File: src/rtl/fetch_prefetch_buffer_if.sv
// Bus bundle for the prefetch buffer: load_unit request/return, decode handshake and redirect.
// The slave modport is the prefetch buffer's view; master is the surrounding pipeline's view.
interface fetch_prefetch_buffer_if;
  logic        flush_i;
  logic [31:0] flush_pc_i;
  logic        read_o;
  logic [31:0] addr_o;
  logic        valid_i;
  logic [31:0] data_i;
  logic        instr_valid_o;
  logic [31:0] instr_o;
  logic [31:0] instr_pc_o;
  logic        instr_ready_i;

  modport slave (
    input  flush_i, flush_pc_i, valid_i, data_i, instr_ready_i,
    output read_o, addr_o, instr_valid_o, instr_o, instr_pc_o
  );

  modport master (
    output flush_i, flush_pc_i, valid_i, data_i, instr_ready_i,
    input  read_o, addr_o, instr_valid_o, instr_o, instr_pc_o
  );
endinterface

File: src/rtl/fetch_prefetch_buffer.sv
// Instruction prefetch stage: requests sequential words from load_unit, buffers {pc, word}
// in a small FIFO for decode, and restarts the stream at a new PC on a redirect.
module fetch_prefetch_buffer #(
  parameter int          DEPTH    = 4,
  parameter logic [31:0] RESET_PC = 32'h0000_0000
) (
  input logic                   clk,
  input logic                   rst_i,
  fetch_prefetch_buffer_if.slave bus
);

  localparam int PW = $clog2(DEPTH);
  localparam int CW = PW + 1;
  localparam logic [CW-1:0] FULL = CW'(DEPTH);

  typedef enum logic {FETCH, FLUSH} state_e;

  state_e          state_q, state_d;
  logic [31:0]     pc_q, pc_d;
  logic [CW-1:0]   count_q, count_d;
  logic [PW-1:0]   wr_ptr_q, wr_ptr_d;
  logic [PW-1:0]   rd_ptr_q, rd_ptr_d;
  logic [31:0]     mem_data_q [DEPTH];
  logic [31:0]     mem_pc_q   [DEPTH];
  logic [31:0]     flush_target;

  logic read;
  logic instr_valid;
  logic push;
  logic pop;

  // Returns are only accepted while requesting, so full/flush/FLUSH-state returns drop out here.
  assign read        = (state_q == FETCH) && !bus.flush_i && !rst_i && (count_q < FULL);
  assign instr_valid = (count_q != '0) && !bus.flush_i;
  assign push        = read && bus.valid_i;
  assign pop         = instr_valid && bus.instr_ready_i;

  assign flush_target = bus.flush_pc_i & ~32'h0000_0003;

  assign bus.read_o        = read;
  assign bus.addr_o        = pc_q;
  assign bus.instr_valid_o = instr_valid;
  assign bus.instr_o       = mem_data_q[rd_ptr_q];
  assign bus.instr_pc_o    = mem_pc_q[rd_ptr_q];

  always_comb begin
    state_d  = state_q;
    pc_d     = pc_q;
    count_d  = count_q;
    wr_ptr_d = wr_ptr_q;
    rd_ptr_d = rd_ptr_q;
    if (bus.flush_i) begin
      state_d  = FLUSH;
      pc_d     = flush_target;
      count_d  = '0;
      wr_ptr_d = '0;
      rd_ptr_d = '0;
    end else begin
      state_d = FETCH;
      if (push) begin
        pc_d     = pc_q + 32'd4;
        wr_ptr_d = wr_ptr_q + PW'(1);
      end
      if (pop) begin
        rd_ptr_d = rd_ptr_q + PW'(1);
      end
      case ({push, pop})
        2'b10:   count_d = count_q + CW'(1);
        2'b01:   count_d = count_q - CW'(1);
        default: count_d = count_q;
      endcase
    end
  end

  always_ff @(posedge clk) begin
    if (rst_i) begin
      state_q  <= FETCH;
      pc_q     <= RESET_PC;
      count_q  <= '0;
      wr_ptr_q <= '0;
      rd_ptr_q <= '0;
    end else begin
      state_q  <= state_d;
      pc_q     <= pc_d;
      count_q  <= count_d;
      wr_ptr_q <= wr_ptr_d;
      rd_ptr_q <= rd_ptr_d;
    end
  end

  // Storage needs no reset: entries are only observed while count says they are valid.
  always_ff @(posedge clk) begin
    if (push) begin
      mem_data_q[wr_ptr_q] <= bus.data_i;
      mem_pc_q[wr_ptr_q]   <= pc_q;
    end
  end

endmodule
File: src/flat_wrapper.sv
// flat-port wrapper written by rule: the top's interface ports become plain ports
module fetch_prefetch_buffer_flat 
#(
  parameter int          DEPTH    = 4,
  parameter logic [31:0] RESET_PC = 32'h0000_0000
)
  (clk, rst_i, bus_flush_i, bus_flush_pc_i, bus_valid_i, bus_data_i, bus_instr_ready_i, bus_read_o, bus_addr_o, bus_instr_valid_o, bus_instr_o, bus_instr_pc_o);
  fetch_prefetch_buffer_if bus_i ();
  input logic clk;
  input logic rst_i;
  input wire logic [$bits(bus_i.flush_i)-1:0] bus_flush_i;
  input wire logic [$bits(bus_i.flush_pc_i)-1:0] bus_flush_pc_i;
  input wire logic [$bits(bus_i.valid_i)-1:0] bus_valid_i;
  input wire logic [$bits(bus_i.data_i)-1:0] bus_data_i;
  input wire logic [$bits(bus_i.instr_ready_i)-1:0] bus_instr_ready_i;
  output wire logic [$bits(bus_i.read_o)-1:0] bus_read_o;
  output wire logic [$bits(bus_i.addr_o)-1:0] bus_addr_o;
  output wire logic [$bits(bus_i.instr_valid_o)-1:0] bus_instr_valid_o;
  output wire logic [$bits(bus_i.instr_o)-1:0] bus_instr_o;
  output wire logic [$bits(bus_i.instr_pc_o)-1:0] bus_instr_pc_o;
  assign bus_i.flush_i = bus_flush_i;
  assign bus_i.flush_pc_i = bus_flush_pc_i;
  assign bus_i.valid_i = bus_valid_i;
  assign bus_i.data_i = bus_data_i;
  assign bus_i.instr_ready_i = bus_instr_ready_i;
  assign bus_read_o = bus_i.read_o;
  assign bus_addr_o = bus_i.addr_o;
  assign bus_instr_valid_o = bus_i.instr_valid_o;
  assign bus_instr_o = bus_i.instr_o;
  assign bus_instr_pc_o = bus_i.instr_pc_o;
  fetch_prefetch_buffer #(.DEPTH(DEPTH), .RESET_PC(RESET_PC)) u_core (.clk(clk), .rst_i(rst_i), .bus(bus_i));
endmodule
File: config.mk
export PLATFORM = asap7
export DESIGN_NAME = fetch_prefetch_buffer_flat
export DESIGN_NICKNAME = d
export VERILOG_FILES = /design/src/rtl/fetch_prefetch_buffer_if.sv /design/src/rtl/fetch_prefetch_buffer.sv /design/src/flat_wrapper.sv
export SDC_FILE = /design/constraint.sdc
export NUM_CORES = 1
export LEC_CHECK = 0
export BUFFER_PORTS_ARGS = -buffer_cell BUFx2_ASAP7_75t_R
export CORE_MARGIN = 1
export CORE_UTILIZATION = 45
export CORNER = TC
export DETAILED_ROUTE_END_ITERATION = 12
export GPL_TIMING_DRIVEN = 0
export HOLD_SLACK_MARGIN = 10.0
export PLACE_DENSITY = 0.66
export REMOVE_ABC_BUFFERS = 1
export SLEW_MARGIN = 40
export SYNTH_ARGS = -nofsm -noshare
export SYNTH_HDL_FRONTEND = slang
export SYNTH_SLANG_ARGS = --single-unit
File: constraint.sdc
# times in ps, capacitances in fF
create_clock -name clk -period 440 [get_ports clk]
set_clock_uncertainty 5 [all_clocks]
set_input_delay 22 -clock clk [delete_from_list [all_inputs] [get_ports clk]]
set_output_delay 22 -clock clk [all_outputs]
set_load 0.5 [all_outputs]
==> results of run 1 <==
==> final cells by class <==
| type | count | area share |
|---|---|---|
| Multi-Input combinational cell | 1000 | 0.380 |
| Sequential cell | 288 | 0.340 |
| Timing Repair Buffer | 555 | 0.194 |
| Clock buffer | 62 | 0.0360 |
| Inverter | 169 | 0.0301 |
| Tap cell | 152 | 0.0179 |
| Clock inverter | 2 | 0.000708 |
| Tie cell | 4 | 0.000708 |
==> critical path, delay by kind of cell, from the launching register on <==
family                 cells  cell delay, ps
AOI/OAI and AO/OA          1              23
and+or+nand+nor            4             181
DFF                        1              65
buffers and inverters      5             128
==> registers in the layout, summed over array words and instances, names as in the netlist, named ones only <==
name / flops
u_core.mem_data_q: 128
u_core.mem_pc_q: 120
u_core.bus.addr_o: 30
u_core.count_q: 3
u_core.rd_ptr_q: 2
u_core.wr_ptr_q: 2
u_core.state_q: 1
==> metal layers <==
| metal | vias up | part of all wire | global-route usage | wire length [um] |
|---|---|---|---|---|
| M7 | - | 0 | 0 | 0 |
| M6 | 0 | 0 | 0 | 0 |
| M5 | 0 | 0.028 | 0.0230 | 121 |
| M4 | 133 | 0.086 | 0.0279 | 370 |
| M3 | 662 | 0.48 | 0.202 | 2080 |
| M2 | 8074 | 0.40 | 0.227 | 1750 |
| M1 | 6125 | - | - | - |
==> metrics by stage <==
step | hold slack [ps] | worst slack [ps] | instances
6_report | 16.6 | 16.9 | 2232
5_1_grt | 10.1 | -0.135 | 2232
4_1_cts | 10.2 | 13.1 | 2225
3_5_place_dp | 44.6 | -96.8 | 1855
3_3_place_gp | 44.8 | -799 | 1773
2_1_floorplan | 11.7 | -581 | 1461
==> power by group <==
part | switching (mW) | internal, mW | total (mW)
Sequential | 0.0397 | 0.876 | 0.915
Combinational | 0.125 | 0.207 | 0.332
Clock | 0.282 | 0.374 | 0.656
==> cell usage in the layout, fill, tap and decap left out, types with 3 or more instances in the layout <==
master    count
AO32x1       20
OR2x2         3
OA21x2      140
AO21x1      276
OAI21x1       6
BUFx2       487
DFFHQNx1    286
BUFx4f       22
TIELOx1       4
NAND2x1     194
NOR2x1      144
AO22x1        7
BUFx3         5
BUFx16f       8
OA211x2      66
AND2x2       78
XNOR2x2       5
AND3x1       10
BUFx4         5
OR3x1        19
BUFx12f       4
OR4x1        15
AOI21x1       4
BUFx6f       46
BUFx8        35
INVx1       168
==> cell families (layout without fill, tap and decap cells) <==
kind of cell | after synthesis | after routing
buffers and inverters | 303 | 788
other | 1 | 4
DFF | 288 | 288
xor gates and xnor gates | 9 | 9
AOI/OAI and AO/OA | 523 | 523
and+or+nand+nor | 468 | 468
==> worst paths after layout <==
check                                         startpoint                  endpoint  slack, ps  cells past startpoint
worst max-delay path                   u_core.count_q[2]  u_core.mem_data_q[1][25]         17                     10
worst min-delay path                       bus_data_i[9]   u_core.mem_data_q[1][9]         17                      6
worst max register to register         u_core.count_q[2]  u_core.mem_data_q[1][25]         17                     10
worst min register to register  u_core.mem_data_q[3][24]  u_core.mem_data_q[3][24]         61                      2
==> timing repair <==
action	CTS	global route
endpoints found under the hold margin	163	5
setup buffers	1	1
resized for setup	1	0
hold buffers	305	5
endpoints found under the setup margin	25	29
gates cloned	0	1
==> impl_results.md, run 1 <==
* CTS root buf: BUFx4
* Final TNS setup at 0 ps
* Row count at 76
* FF+latch count, synth at 288
* Area occupied by registers at 84.0 um^2
* Pin count of the biggest net entering global routing at 42
* Post-DP HPWL at 2920 um
* Final Power at 1.90 mW
* Syn_area_per_cell at 0.123 um^2
* Compound-Gate Fraction of Synth Area at 0.262
* Library cells used by synthesis at 27
* FILL cells at 2,227
* Setup Crit Path Kind: reg2reg
* Primary FF master, synth: DFFHQNx1
* Clock period minus worst slack at 423 ps
* Post-Syn Area at 195 um^2
* Endpoint type of the worst setup path: register
* Pwr/cell area at 7710 mW/mm^2
* Post-synth ARST share at 0
* N_diodes at 0
* Final WL at 4320 um
* Crit path max-delay cell type: DFFHQNx1
* Status: completed
* P_leak at 263 nW
* Synth Warn # at 1
* Most numerous cell on the critical path: BUFx6f
* Hold WC Path Type: in2reg
* Gr usage total at 0.0986
* Clock latency on the worst-skew pair at 99 ps
* Top cell type's share of synthesized area at 0.430
* GP Congestion at 0.510
* Post-route ant nets at 0
* CP peak stage delay at 65 ps
* Final Max Slew Viols at 0
* Synth area leader: DFFHQNx1
* Max Fclk at 2.36 GHz
* Sequential area share after synthesis at 0.430
* CTS buffer count at 37
* Ranking of synthesized cells by area: DFFHQNx1 (43%), AO21x1 (12%), NAND2x1 (8.7%)
* Worst endpoint required time at 525 ps
* TritonCTS clock tree: built
* Hold Vio Cnt, Final at 0
* 1st-iter DRT viols at 267
* Grt ovf at 0
* Reg clk slew, reported paths at 16 ps
* I/O Buffers at 160
* Vias in the first global route at 14,100
* Final #Nets at 2,124
* Post-synthesis cell count at 1,592
* Layout cell share with drive strength beyond 1 at 0.441
* Largest family of logic cells by synthesized area: compound AO/OA/AOI/OAI gates
* # clock sinks at 288
* Final Util at 0.579
* Arr. time, crit path at 508 ps
* Core area at 427 um^2
* Starting Density at 0.458
* Post-route cell area at 247 um^2
* Startpoint types: register
* Final setup vio count at 0
* # H-tree levels at 2
* # DRC at 0
* Max VDD drop at 0.00276 V
* I/O Pins at 167
* CP Cell Sequence: AND3x1 -> AND2x4 -> AND3x1 -> BUFx6f -> BUFx6f -> BUFx4f -> BUFx6f -> BUFx6f -> NOR2x1 -> AO21x1
* Cell Area, Placed at 215 um^2
* Max cap viols at 0
* Crit share post-route at 0.962
* Top cells by count, synth: DFFHQNx1 (288), AO21x1 (276), NAND2x1 (194), INVx1 (169), NOR2x1 (144)
* Worst relative slew slack at 0.442
* Synthesized-area fraction occupied by adder cells at 0
* CP Max Fanout at 41
* Post-synthesis xor/xnor area fraction at 0.00754
* Routed length per placed instance at 1.93 um
* Area of the multi-input gates at 94.0 um^2
* Vias at 15,000
* Pin slew with the least headroom to its limit at 178 ps
* First-pass DRT Iterations at 4
* Die area at 521 um^2
* First-pass GRT wire length at 6870 um
* Clock Path Buffers at 3
* Die width at 22.8 um
* Die height at 22.8 um
* Most common cell in the synthesized netlist: DFFHQNx1
* Simple-Gate Fraction of Synth Area at 0.211
* Via-to-Cell Ratio at 6.72
* P&R area growth vs syn at 26.5%
(Power assumes the default switching activity.)
==> run 2: changes to the inputs <==
--- a/config.mk
+++ b/config.mk
@@ -9,6 +9,7 @@
 export CORE_MARGIN = 1
 export CORE_UTILIZATION = 45
 export CORNER = TC
+export CTS_BUF_LIST = BUFx4_ASAP7_75t_R BUFx8_ASAP7_75t_R
 export DETAILED_ROUTE_END_ITERATION = 12
 export GPL_TIMING_DRIVEN = 0
 export HOLD_SLACK_MARGIN = 10.0
==> impl_results.md, run 2 (synthesis gave the netlist of run 1 again) <==
* Status: completed
* Cell Area, Placed at 215 um^2 (unchanged)
* Post-route ant nets at 0 (unchanged)
* Max Fclk at 2.36 GHz (-0.11%)
* Setup Crit Path Kind: reg2out
* Sw frac at 0.234 (-0.000301)
* Final setup vio count at 0 (unchanged)
* Worst endpoint required time at 413 ps (-112 ps)
* Grt ovf at 0 (unchanged)
* Dpl ws at -96.8 ps (unchanged)
* # DRC at 0 (unchanged)
* Most frequent cells in the layout: BUFx2 (470), DFFHQNx1 (286), AO21x1 (276)
* Core area at 427 um^2 (unchanged)
* Starting Density at 0.458 (unchanged)
* P_leak at 262 nW (-0.57%)
* Clock latency on the worst-skew pair at 99 ps (about the same)
* Worst relative slew slack at 0.453 (+0.0102)
* Register share of total power at 0.481 (about the same)
* Startpoint types: register
* Post-route cell area at 247 um^2 (-0.19%)
* Final setup margin at 16.4 ps (-0.467 ps)
* Max cap viols at 0 (unchanged)
* I/O Buffers at 160 (unchanged)
* Worst hold margin at 16.8 ps (+0.246 ps)
* Largest Register: u_core.mem_data_q
* Critical R2R Capture: u_core.mem_data_q[1][25]
* Pin count of the biggest net entering global routing at 42 (unchanged)
* Hold depth at 6 (unchanged)
* 1st-iter DRT viols at 256 (-4.1%)
* Endpoint type of the worst setup path: output pin
* Final Max Slew Viols at 0 (unchanged)
* Routed length per placed instance at 1.93 um (-0.14%)
* Crit share post-route at 0.963 (+0.00106)
* Final TNS setup at 0 ps (unchanged)
* Clock share of power at 0.345 (about the same)
* Die height at 22.8 um (unchanged)
* Clock period minus worst slack at 424 ps (+0.467 ps)
* Logic pwr share at 0.174 (about the same)
* R2R Path Start: u_core.count_q[2]
* Vias in the first global route at 14,100 (-0.078%)
* Final Util at 0.578 (-0.00109)
* TritonCTS clock tree: built
* Final #Nets at 2,122 (-0.094%)
* Max VDD drop at 0.00277 V (+0.58%)
* Cell Int Power at 1.46 mW (about the same)
* Layout Cells excl Fill at 2,230 (-0.090%)
* Layout cell share with drive strength beyond 1 at 0.440 (-0.000538)
* CTS buffer count at 37 (unchanged)
* Post-DP HPWL at 2920 um (unchanged)
* Arr. time, crit path at 397 ps (-111 ps)
* Reg-to-reg setup timing slack at 19 ps (+2 ps)
* Placed insts at 1,855 (unchanged)
* Final Power at 1.90 mW (about the same)
* Hold WC Path Type: in2reg
* P&R area growth vs syn at 26.3%
* Unrepaired setup endpoints after global routing: true
* CP Max Fanout at 49 (+20%)
* Die area at 521 um^2 (unchanged)
* Vias at 14,900 (-0.42%)
* # clock sinks at 288 (unchanged)
* CTS root buf: BUFx4
* FILL cells at 2,228 (+0.045%)
* NetSw at 0.446 mW (-0.12%)
* Pwr/cell area at 7720 mW/mm^2 (+0.20%)
* GP Congestion at 0.510 (unchanged)
* Most common cell after layout, fill and taps aside: BUFx2
* Final WL at 4310 um (-0.23%)
* Row count at 76 (unchanged)
* Hold Crit Start: bus_data_i[9]
* Max reg flops at 128 (unchanged)
* Gr usage total at 0.0985 (about the same)
* Pin slew with the least headroom to its limit at 175 ps (-3.28 ps)
* First-pass GRT wire length at 6870 um (about the same)
* Via-to-Cell Ratio at 6.70 (-0.33%)
* Die width at 22.8 um (unchanged)
* Worst Reg-to-Reg Cells at 10 (unchanged)
* Clock Path Buffers at 3 (unchanged)
* Hold Vio Cnt, Final at 0 (unchanged)
* Reg clk slew, reported paths at 15 ps (about the same)
* I/O Pins at 167 (unchanged)
* First-pass DRT Iterations at 4 (unchanged)
* # H-tree levels at 2 (unchanged)
* N_diodes at 0 (unchanged)
* Hold Path Sink: u_core.mem_data_q[1][9]
run 2: cell types whose count changed in the layout (fill, tap and decap cells not counted):
cell     previous run  this run
BUFx8              35        37
BUFx4               5        22
BUFx16f             8         7
BUFx2             487       470
BUFx24              1         0
BUFx4f             22        19
INVx2               0         2
INVx4               1         2
BUFx10              2         0
run 2: what timing repair did:
action	CTS	global route
setup buffers	1	1
hold buffers	305	5
endpoints found under the setup margin	25	30
pin swaps	0	2
resized for setup	1	0
hold endpoints to repair	163	5
run 2: worst max-delay path by stage:
stage | cells after the start | to | startpoint
finish | 6 | bus_instr_o[17] | register
global route | 7 | bus_instr_o[0] | register
CTS | 6 | bus_instr_pc_o[30] | register
detailed placement | 10 | u_core.mem_pc_q[3][15] | bus_flush_i
global placement | 3 | bus_instr_o[17] | register
floorplan | 2 | bus_instr_o[0] | register
run 2: per-layer routing:
| metal | vias up | GRT usage | routed length [um] |
|---|---|---|---|
| M7 | - | 0 | 0 |
| M6 | 0 | 0 | 0 |
| M5 | 0 | 0.0230 | 117 |
| M4 | 130 | 0.0281 | 378 |
| M3 | 664 | 0.202 | 2070 |
| M2 | 8014 | 0.226 | 1740 |
| M1 | 6123 | - | - |
run 2: layout make-up:
| type | instances | area (um^2) | area share |
|---|---|---|---|
| Tie cell | 4 | 0.175 | 0.000710 |
| Tap cell | 152 | 4.43 | 0.0180 |
| Clock inverter | 5 | 0.379 | 0.00154 |
| Clock buffer | 59 | 8.72 | 0.0354 |
| Timing Repair Buffer | 553 | 47.4 | 0.192 |
| Multi-Input combinational cell | 1000 | 94.0 | 0.381 |
| Sequential cell | 288 | 84.0 | 0.341 |
| Inverter | 169 | 7.44 | 0.0302 |
run 2: critical path, cell delays in order, from the launching register on:
cell and delay [ps]:
DFFHQNx3 75, BUFx12f 28, BUFx16f 28, BUFx16f 48
OA211x2 35, AO21x1 24, BUFx2 19
run 2: power groups by stage:
stage / logic, mW / registers [mW] / clock network (mW)
finish: 0.332 / 0.916 / 0.657
global route: 0.351 / 0.918 / 0.691
CTS: 0.333 / 0.916 / 0.664
detailed placement: 0.285 / 0.940 / 0
global placement: 0.281 / 0.939 / 0
floorplan: 0.197 / 0.935 / 0
==> run 3: changes to the inputs <==
--- a/config.mk
+++ b/config.mk
@@ -6,14 +6,16 @@
 export NUM_CORES = 1
 export LEC_CHECK = 0
 export BUFFER_PORTS_ARGS = -buffer_cell BUFx2_ASAP7_75t_R
+export CELL_PAD_IN_SITES_DETAIL_PLACEMENT = 0
+export CELL_PAD_IN_SITES_GLOBAL_PLACEMENT = 1
 export CORE_MARGIN = 1
-export CORE_UTILIZATION = 45
+export CORE_UTILIZATION = 43
 export CORNER = TC
 export CTS_BUF_LIST = BUFx4_ASAP7_75t_R BUFx8_ASAP7_75t_R
 export DETAILED_ROUTE_END_ITERATION = 12
 export GPL_TIMING_DRIVEN = 0
 export HOLD_SLACK_MARGIN = 10.0
-export PLACE_DENSITY = 0.66
+export PLACE_DENSITY = 0.8
 export REMOVE_ABC_BUFFERS = 1
 export SLEW_MARGIN = 40
 export SYNTH_ARGS = -nofsm -noshare
==> constraint.sdc (replaced) <==
# times in ps, capacitances in fF
create_clock -name clk -period 360 [get_ports clk]
set_clock_uncertainty 5 [all_clocks]
set_input_delay 18 -clock clk [delete_from_list [all_inputs] [get_ports clk]]
set_output_delay 18 -clock clk [all_outputs]
set_load 0.5 [all_outputs]
==> impl_results.md, run 3 (synthesis gave the netlist of run 1 again) <==
* Status: completed
* Hold WC Path Type: in2reg
* Max VDD drop at 0.00518 V (+87%)
* Starting Density at 0.436 (-0.0219)
* Top routing layer used: M5
* Startpoint types: register
* Vias at 15,200 (+1.7%)
* Pin count of the biggest net entering global routing at 40 (-4.8%)
* Core area at 448 um^2 (+5.0%)
* # H-tree levels at 2 (unchanged)
* Row count at 78 (+2.6%)
* Worst endpoint required time at 424 ps (+11 ps)
* Reg clk slew, reported paths at 15 ps (about the same)
* Final TNS setup at 0 ps (unchanged)
* Most common cell after layout, fill and taps aside: BUFx2
* Layout Cells excl Fill at 2,232 (+0.090%)
* Final Max Slew Viols at 0 (unchanged)
* M3 wire length at 2210 um (+6.4%)
* Max Fclk at 2.82 GHz
* Layout cell share with drive strength beyond 1 at 0.452 (+0.0120)
* Die height at 23.3 um (+2.1%)
* CP Cell Sequence: OR4x1 -> OR4x2 -> OR3x2 -> OR4x1 -> OAI21x1 -> AO32x1
* Cell Int Power at 1.83 mW (+26%)
* Largest Register: u_core.mem_data_q
* First-pass DRT Iterations at 4 (unchanged)
* Unrepaired setup endpoints after global routing: true
* Clock period minus worst slack at 355 ps
* I/O Pins at 167 (unchanged)
* Worst relative slew slack at 0.463 (+0.0107)
* Die width at 23.3 um (+2.1%)
* CP peak stage delay at 75 ps (about the same)
* Routed length per placed instance at 2.06 um (+6.8%)
* Final #Nets at 2,119 (-0.14%)
* Clock Path Buffers at 3 (unchanged)
* Final WL at 4600 um (+6.9%)
* Most frequent cells in the layout: BUFx2 (407), DFFHQNx1 (277), AO21x1 (276)
* GP Congestion at 0.533 (+4.6%)
* # clock sinks at 288 (unchanged)
* Pwr/cell area at 9440 mW/mm^2 (+22%)
* M2 wire length at 1850 um (+6.2%)
* P&R area growth vs syn at 28.9%
* Grt ovf at 0 (unchanged)
* Vias in the first global route at 13,900 (-1.2%)
* Max cap viols at 0 (unchanged)
* Endpoint type of the worst setup path: register
* 1st-iter DRT viols at 256 (unchanged)
* N_diodes at 0 (unchanged)
* Pin slew with the least headroom to its limit at 172 ps (-3.43 ps)
* Via-to-Cell Ratio at 6.81 (+1.6%)
* Crit-path leading delay family: simple AND/OR/NAND/NOR gates
* Crit path max-delay cell type: DFFHQNx2
* Clock latency on the worst-skew pair at 85 ps (-14 ps)
* Post-route ant nets at 0 (unchanged)
* Logic pwr share at 0.171 (-0.003)
* Sw frac at 0.230 (-0.00470)
* Worst Path Buf+Inv at 0 (-4)
* CTS buffer count at 37 (unchanged)
* Hold Vio Cnt, Final at 0 (unchanged)
* Clock share of power at 0.358 (+0.013)
* P_leak at 279 nW (+6.7%)
* Max reg flops at 128 (unchanged)
* Crit share post-route at 0.985
* Placed insts at 1,859 (+0.22%)
* Arr. time, crit path at 419 ps (+22 ps)
* Setup Crit Path Kind: reg2reg
* Gr usage total at 0.0987 (+0.000206)
* TritonCTS clock tree: built
* Post-DP HPWL at 2980 um (+1.8%)
* # DRC at 0 (unchanged)
* Die area at 543 um^2 (+4.2%)
* First-pass GRT wire length at 6940 um (+1.1%)
* CP Max Fanout at 8 (-84%)
* Final setup vio count at 0 (unchanged)
* I/O Buffers at 160 (unchanged)
* CTS root buf: BUFx8
* M4 WL post-DR at 438 um (+16%)
* NetSw at 0.546 mW (+22%)
* Register share of total power at 0.471 (-0.010)
* Most numerous cell on the critical path: OR4x1
## run 3: changes by cell type in the layout (fill, tap and decap cells not counted), moves of 9 or more
cell      delta
BUFx2       -63
BUFx3       +41
BUFx8       +12
BUFx4        -9
DFFHQNx1     -9
DFFHQNx2     +9
## run 3: worst min-delay path, stage by stage
cell and delay [ps]:
BUFx2 15, BUFx2 17, BUFx2 17, AND2x2 18, AO21x1 16, AND2x2 18
## run 3: final timing paths
check	startpoint	to	slack, ps	depth (start not counted)
setup / recovery	u_core.bus.addr_o[4]	u_core.bus.addr_o[22]	5	6
hold / removal	bus_flush_pc_i[2]	u_core.bus.addr_o[2]	16	6
setup reg to reg	u_core.bus.addr_o[4]	u_core.bus.addr_o[22]	5	6
hold reg to reg	u_core.mem_data_q[3][20]	u_core.mem_data_q[3][20]	60	2
## run 3: cell type report
class | count | area, um^2
clock buffer | 60 | 9.55
clock inverter | 5 | 0.306
fill | 2281 | 196
inverter | 169 | 7.70
multi-input combinational | 1001 | 94.9
sequential | 288 | 84.2
tap | 156 | 4.55
tie | 4 | 0.175
timing repair buffer | 549 | 50.3
## run 3: what timing repair did
item	CTS	global route
gates resized for setup	16	57
pin swaps	0	1
hold buffers	254	1
hold endpoints to repair	161	1
setup buffers	8	30
gates cloned	6	10
endpoints found under the setup margin	252	95
## run 3: metrics by stage
step	util	worst slack [ps]	hold slack, ps	power [mW]	area [um^2]
floorplan	-	-657	7.71	1.38	185
global placement	0.450	-875	40.0	1.49	202
detailed placement	0.480	-152	40.0	1.50	215
CTS	0.548	0.248	11.4	2.38	246
global route	0.562	-4.29	12.3	2.45	252
finish	0.562	5.41	16.0	2.38	252
## run 3: routing by layer
metal  GRT usage  up-vias
M7             0        -
M6             0        0
M5        0.0195        0
M4        0.0298      120
M3         0.202      735
M2         0.230     8219
M1             -     6116
## run 3: power by group through the flow
| stage | Clock [mW] | Combinational [mW] | Sequential [mW] |
|---|---|---|---|
| finish | 0.851 | 0.407 | 1.12 |
| global route | 0.897 | 0.431 | 1.12 |
| CTS | 0.862 | 0.399 | 1.12 |
| detailed placement | 0 | 0.348 | 1.15 |
| global placement | 0 | 0.343 | 1.15 |
| floorplan | 0 | 0.241 | 1.14 |
